File: config.mk
export PLATFORM = asap7
export DESIGN_NAME = id_stage
export DESIGN_NICKNAME = d
export VERILOG_FILES = /design/src/rtl/mips_pkg.sv /design/src/rtl/regfile.sv /design/src/rtl/id_stage.sv
export SDC_FILE = /design/constraint.sdc
export NUM_CORES = 2
export LEC_CHECK = 0
export ABC_CLOCK_PERIOD_IN_PS = 815
export BUFFER_PORTS_ARGS = -buffer_cell BUFx2_ASAP7_75t_R
export CORE_ASPECT_RATIO = 1.75
export CORE_MARGIN = 1.2
export CORE_UTILIZATION = 63
export CORNER = WC
export DETAILED_ROUTE_END_ITERATION = 10
export GPL_TIMING_DRIVEN = 0
export PLACE_DENSITY = 0.94
export SETUP_SLACK_MARGIN = 20.0
export SLEW_MARGIN = 10
export SYNTH_ARGS = -nofsm -noshare
export SYNTH_HDL_FRONTEND = slang
export SYNTH_SLANG_ARGS = --single-unit
File: constraint.sdc
# times in ps, capacitances in fF
create_clock -name clk -period 815 [get_ports clk]
set_input_delay 163 -clock clk [delete_from_list [all_inputs] [get_ports clk]]
set_output_delay 163 -clock clk [all_outputs]
set_load 5 [all_outputs]
File: src/rtl/mips_pkg.sv
// rtl/mips_pkg.sv - MIPS opcode/func constants, field positions and decode record shared by ID and ALU.
package mips_pkg;

  localparam int XLEN   = 32;
  localparam int REG_AW = 5;
  localparam int NREGS  = 32;
  localparam int OP_W   = 6;
  localparam int FN_W   = 6;

  localparam int OP_LSB = 26;
  localparam int RS_LSB = 21;
  localparam int RT_LSB = 16;
  localparam int RD_LSB = 11;
  localparam int FN_LSB = 0;

  localparam logic [OP_W-1:0] OP_RTYPE = 6'b000000;
  localparam logic [OP_W-1:0] OP_BEQ   = 6'b000100;
  localparam logic [OP_W-1:0] OP_BNE   = 6'b000101;
  localparam logic [OP_W-1:0] OP_ADDI  = 6'b001000;
  localparam logic [OP_W-1:0] OP_ADDIU = 6'b001001;
  localparam logic [OP_W-1:0] OP_SLTI  = 6'b001010;
  localparam logic [OP_W-1:0] OP_SLTIU = 6'b001011;
  localparam logic [OP_W-1:0] OP_LW    = 6'b100011;
  localparam logic [OP_W-1:0] OP_SW    = 6'b101011;

  localparam logic [FN_W-1:0] FN_SLL = 6'b000000;
  localparam logic [FN_W-1:0] FN_SRL = 6'b000010;
  localparam logic [FN_W-1:0] FN_SRA = 6'b000011;
  localparam logic [FN_W-1:0] FN_ADD = 6'b100000;
  localparam logic [FN_W-1:0] FN_SUB = 6'b100010;

  typedef struct packed {
    logic              rs_used;
    logic              rt_used;
    logic              rd_valid;
    logic [REG_AW-1:0] rs;
    logic [REG_AW-1:0] rt;
    logic [REG_AW-1:0] rd;
  } dec_t;

endpackage

File: src/rtl/regfile.sv
// rtl/regfile.sv - 32x32 register file, two read ports, one write port with same-cycle bypass.
module regfile
  import mips_pkg::*;
(
  input  logic              clk,
  input  logic              rst_n,
  input  logic              we,
  input  logic [REG_AW-1:0] waddr,
  input  logic [XLEN-1:0]   wdata,
  input  logic [REG_AW-1:0] raddr_a,
  input  logic [REG_AW-1:0] raddr_b,
  output logic [XLEN-1:0]   rdata_a,
  output logic [XLEN-1:0]   rdata_b
);

  logic [XLEN-1:0] rf [NREGS];

  always_ff @(posedge clk or negedge rst_n) begin
    if (!rst_n) begin
      for (int i = 0; i < NREGS; i++) rf[i] <= '0;
    end else if (we && waddr != '0) begin
      rf[waddr] <= wdata;
    end
  end

  // r0 is hardwired, so it wins over the bypass even when written this cycle
  always_comb begin
    rdata_a = rf[raddr_a];
    if (raddr_a == '0)                 rdata_a = '0;
    else if (we && waddr == raddr_a)   rdata_a = wdata;
    rdata_b = rf[raddr_b];
    if (raddr_b == '0)                 rdata_b = '0;
    else if (we && waddr == raddr_b)   rdata_b = wdata;
  end

endmodule

File: src/rtl/id_stage.sv
// rtl/id_stage.sv - MIPS decode/issue stage: operand fetch, scoreboard interlock, EX output register.
module id_stage
  import mips_pkg::*;
(
  input  logic              clk,
  input  logic              rst_n,
  input  logic              if_valid,
  input  logic [XLEN-1:0]   if_instr,
  output logic              if_ready,
  output logic              ex_valid,
  input  logic              ex_ready,
  output logic [XLEN-1:0]   ex_regA,
  output logic [XLEN-1:0]   ex_regB,
  output logic [XLEN-1:0]   ex_instr,
  input  logic              wb_en,
  input  logic [REG_AW-1:0] wb_addr,
  input  logic [XLEN-1:0]   wb_data
);

  logic [OP_W-1:0]  op;
  logic [FN_W-1:0]  fn;
  dec_t             dec;
  logic [NREGS-1:0] pending, clr_mask, set_mask, busy;
  logic [XLEN-1:0]  rdata_a, rdata_b;
  logic             hazard, accept;

  assign op = if_instr[OP_LSB +: OP_W];
  assign fn = if_instr[FN_LSB +: FN_W];

  always_comb begin
    dec          = '0;
    dec.rs       = if_instr[RS_LSB +: REG_AW];
    dec.rt       = if_instr[RT_LSB +: REG_AW];
    dec.rs_used  = !(op == OP_RTYPE && (fn == FN_SLL || fn == FN_SRL || fn == FN_SRA));
    dec.rt_used  = (op == OP_RTYPE) || (op == OP_BEQ) || (op == OP_BNE) || (op == OP_SW);
    case (op)
      OP_RTYPE: begin
        dec.rd       = if_instr[RD_LSB +: REG_AW];
        dec.rd_valid = 1'b1;
      end
      OP_ADDI, OP_ADDIU, OP_SLTI, OP_SLTIU, OP_LW: begin
        dec.rd       = if_instr[RT_LSB +: REG_AW];
        dec.rd_valid = 1'b1;
      end
      default: ;
    endcase
  end

  // A register being written back this cycle is no longer a hazard: the bypass supplies it
  always_comb begin
    clr_mask = '0;
    if (wb_en) clr_mask[wb_addr] = 1'b1;
    set_mask = '0;
    if (accept && dec.rd_valid && dec.rd != '0) set_mask[dec.rd] = 1'b1;
  end

  assign busy     = pending & ~clr_mask;
  assign hazard   = (dec.rs_used  && busy[dec.rs]) ||
                    (dec.rt_used  && busy[dec.rt]) ||
                    (dec.rd_valid && busy[dec.rd]);
  assign if_ready = rst_n && (!ex_valid || ex_ready) && !hazard;
  assign accept   = if_valid && if_ready;

  // Set is OR'ed after clear so a coinciding issue keeps the bit owned by the new writer
  always_ff @(posedge clk or negedge rst_n) begin
    if (!rst_n) pending <= '0;
    else        pending <= (pending & ~clr_mask) | set_mask;
  end

  regfile u_regfile (
    .clk     (clk),
    .rst_n   (rst_n),
    .we      (wb_en),
    .waddr   (wb_addr),
    .wdata   (wb_data),
    .raddr_a (dec.rs),
    .raddr_b (dec.rt),
    .rdata_a (rdata_a),
    .rdata_b (rdata_b)
  );

  always_ff @(posedge clk or negedge rst_n) begin
    if (!rst_n) begin
      ex_valid <= 1'b0;
      ex_regA  <= '0;
      ex_regB  <= '0;
      ex_instr <= '0;
    end else if (accept) begin
      ex_valid <= 1'b1;
      ex_regA  <= dec.rs_used ? rdata_a : '0;
      ex_regB  <= dec.rt_used ? rdata_b : '0;
      ex_instr <= if_instr;
    end else if (ex_ready) begin
      ex_valid <= 1'b0;
    end
  end

endmodule

==> impl_metrics.env <==
export IMPL_netlist_instances=7975
export IMPL_netlist_area_leader_share=0.413
export IMPL_nNetsFinal=9435
export IMPL_worstSetupStartpoint="if_instr[22]"
export IMPL_synth_seq_area_share=0.413
export IMPL_area_delta_synth_final_pct=11.4
export IMPL_finalNonFillerCells=9896
export IMPL_comb_power_frac=0.335
export IMPL_hold_violations=0
export IMPL_post_synthesis_simple_gate_area_fraction=0.229
export IMPL_critical_path_top_cell_by_count="INVx1_ASAP7_75t_R"
export IMPL_cts_inserted_buffers=54
export IMPL_design_portCount=172
export IMPL_pwr_share_seq=0.415
export IMPL_synth_adder_area_share=0
export IMPL_wire_length_of_the_first_global_routing_pass_um=61100
export IMPL_most_common_cell_after_layout_fill_and_taps_aside="AO21x1_ASAP7_75t_R"
export IMPL_worst_endpoint_arrival_ps=693
export IMPL_final_setup_tns_ps=-44.6
export IMPL_clkPwrFrac=0.250
export IMPL_cellInternalPower_uw=2710
export IMPL_number_of_diodes=0
export IMPL_clk_insertion_delay_late_ps=147
export IMPL_numPortBuffers=167
export IMPL_start_kind="input pin"
export IMPL_min_tclk_post_route_ps=856
export IMPL_timing_hold_ws_ps=23.3
export IMPL_synth_top_flop_cell="DFFASRHQNx1_ASAP7_75t_R"
export IMPL_placed_cells=9774
export IMPL_synth_top_cells_by_area="DFFASRHQNx1_ASAP7_75t_R, OA211x2_ASAP7_75t_R, AO21x1_ASAP7_75t_R"
export IMPL_die_h_um=55.9
export IMPL_fraction_of_layout_cells_with_a_size_suffix_above_1=0.280
export IMPL_gr_total_overflow=0
export IMPL_clock_path_buffers=3
export IMPL_hp_class="input pin to async pin"
export IMPL_fmax_ghz=1.17
export IMPL_dr_pass1_iters=6
export IMPL_cts_tree="done"
export IMPL_setup_slack_after_layout_ps=-41.3
export IMPL_max_slew_margin_rel=0.0234
export IMPL_power_density_cell_area_nw_per_um2=3690
export IMPL_cts_htree_levels=2
export IMPL_detail_route_wirelength_um=46900
export IMPL_vias=98900
export IMPL_grt_start_max_net_pins=67
export IMPL_drc_errors=0
export IMPL_critPathSlowestCell="NAND2x1_ASAP7_75t_R"
export IMPL_wl_per_cell_um=4.74
export IMPL_post_synth_xor_area_fraction=0.00156
export IMPL_net_switching_power_uw=1510
export IMPL_postLayoutCoreUtil=0.707
export IMPL_leakagePower_uw=10.8
export IMPL_coreArea_um2=1620
export IMPL_post_synth_num_cell_types=45
export IMPL_status="finished with violations"
export IMPL_grt_pass1_vias=84200
export IMPL_syn_cell_area_um2=1030
export IMPL_slew_viol_final=0
export IMPL_ir_worst_vdd_mv=2.97
export IMPL_max_cap_violations=0
export IMPL_synth_warnings=1
export IMPL_finalCritPeriodShare=1.05
export IMPL_drt_vias_per_instance=9.99
export IMPL_drt_first_iter_violations=4781
export IMPL_clock_sinks=1121
export IMPL_largest_family_of_logic_cells_by_synthesized_area="compound AO/OA/AOI/OAI gates"
export IMPL_synth_largest_area_cell="DFFASRHQNx1_ASAP7_75t_R"
export IMPL_worst_r2r_path_depth=12
export IMPL_cp_cell_sequence="BUFx2 > INVx1 > NAND2x1 > INVx1 > AO222x2 > AO221x1 > OA21x2 > AOI22x1 > AND2x2 > BUFx6f"
export IMPL_floorplan_initialDensity=0.635
export IMPL_clk_pin_slew_ps=28
export IMPL_failed_checks="setup timing"
export IMPL_grt_use_total=0.291
export IMPL_cp_slowest_stage_delay_ps=143
export IMPL_synth_compound_area_frac=0.269
export IMPL_setup_viol=4
export IMPL_worst_pin_slew_ps=313
export IMPL_rsz_0062_raised_after_global_routing="true"
export IMPL_place_detailed_hpwl_um=35500
export IMPL_power_share_switching=0.357
export IMPL_critical_path_required_ps=652
export IMPL_timing_critical_path_fanout_max=8
export IMPL_worstReg2RegStart="pending[2]"
export IMPL_place_gp_congestion=0.855
export IMPL_floorplan_die_area_um2=1840
export IMPL_synth_ff_latch_count=1121
export IMPL_drt_antenna_violating_nets=0
export IMPL_postSynthAreaPerCell_um2=0.129
export IMPL_critPathKind="input pin to output pin"
export IMPL_synth_async_reset_ratio=1.00
export IMPL_top_library_cells_by_usage_in_the_layout_fill_and_taps_aside="AO21x1_ASAP7_75t_R, DFFASRHQNx1_ASAP7_75t_R, TIEHIx1_ASAP7_75t_R"
export IMPL_fin_worst_skew_ps=18.7
export IMPL_core_rowCount=197
export IMPL_die_width_um=33.0
export IMPL_clk_root_buffer_cell="BUFx16f_ASAP7_75t_R"
export IMPL_timing_critical_path_to_type="output pin"
[critical path, delay by kind of cell]
kind                   cells  cell delay (ps)
buffers and inverters      4              137
AOI/OAI and AO/OA          4              203
and+or+nand+nor            2              184
[power groups by stage]
stage                     sequential [uW]  clock (uW)  combinational (uW)
after floorplan                      1720           0                1050
after global placement               1820           0                1310
after detailed placement             1770           0                1340
after CTS                            1750        1020                1360
after global routing                 1760        1060                1420
final                                1760        1060                1420
[state kept, by name, indices dropped and copies added (netlist names)]
name and cells:
ex_regB 32, u_regfile.rf 992, ex_valid 1, ex_instr 32, ex_regA 32, pending 32
[stage by stage]
stage	worst slack (ps)	cell area, um2	power [uW]
2_1_floorplan	54.7	1080	2770
3_3_place_gp	-3918	1110	3120
3_5_place_dp	-153	1110	3110
4_1_cts	0.888	1150	4130
5_1_grt	-14.8	1150	4250
6_report	-41.3	1150	4230
[what timing repair did]
action / in CTS / in global routing
pin swaps: 16 / 7
resized for setup: 69 / 10
hold buffers: 0 / 0
setup endpoints to repair: 87 / 7
cloned: 0 / 0
setup buffers: 22 / 4
[layer usage]
layer  vias up  global-route usage  routed length, um
M1       29000                   -                  -
M2       47300               0.423               7150
M3       16100               0.506              18800
M4        5489               0.154               9430
M5         802               0.324               9060
M6         279              0.0143                735
M7           -              0.0861               1770
[synthesized netlist by cell type (10+ instances only)]
cell / instances
AOI21x1_ASAP7_75t_R: 26
NAND2x1_ASAP7_75t_R: 967
DFFASRHQNx1_ASAP7_75t_R: 1121
INVx1_ASAP7_75t_R: 664
OAI22x1_ASAP7_75t_R: 29
AO21x1_ASAP7_75t_R: 1245
OR4x1_ASAP7_75t_R: 69
AND4x1_ASAP7_75t_R: 12
OA21x2_ASAP7_75t_R: 201
NOR2x1_ASAP7_75t_R: 667
OR2x2_ASAP7_75t_R: 14
OA211x2_ASAP7_75t_R: 993
XOR2x2_ASAP7_75t_R: 10
AND2x2_ASAP7_75t_R: 222
AO32x1_ASAP7_75t_R: 41
BUFx2_ASAP7_75t_R: 797
AND3x1_ASAP7_75t_R: 311
OR3x1_ASAP7_75t_R: 383
BUFx3_ASAP7_75t_R: 18
AO221x1_ASAP7_75t_R: 39
OAI21x1_ASAP7_75t_R: 82
[cell type report]
cell class	count	area, um2
plain buffers	823	61.5
clock inverters	25	3.03
clock buffers	73	26.1
flip-flops and latches	1121	425
repair buffers	212	23.2
tie cells	1121	49.0
well taps	493	14.4
multi-input cells	5363	516
inverters	665	29.2
fillers	7229	475
[cell families (layout without fill, tap and decap cells)]
kind of cell    after synthesis  count (layout)
compound gates             2685            2685
xor+xnor                     10              10
buf+inv                    1490            1798
flops                      1121            1121
other cells                   1            1121
simple gates               2668            2668
[worst paths after layout]
kind                                      to  slack [ps]
hold reg to reg                  ex_regA[31]          81
max in group asynchronous  u_regfile.rf[456]         204
hold / removal                   pending[28]          23
min in group clk                    ex_valid          64
setup reg to reg                 ex_regB[21]         100
setup / recovery                    if_ready         -41
(Power assumes the default switching activity.)
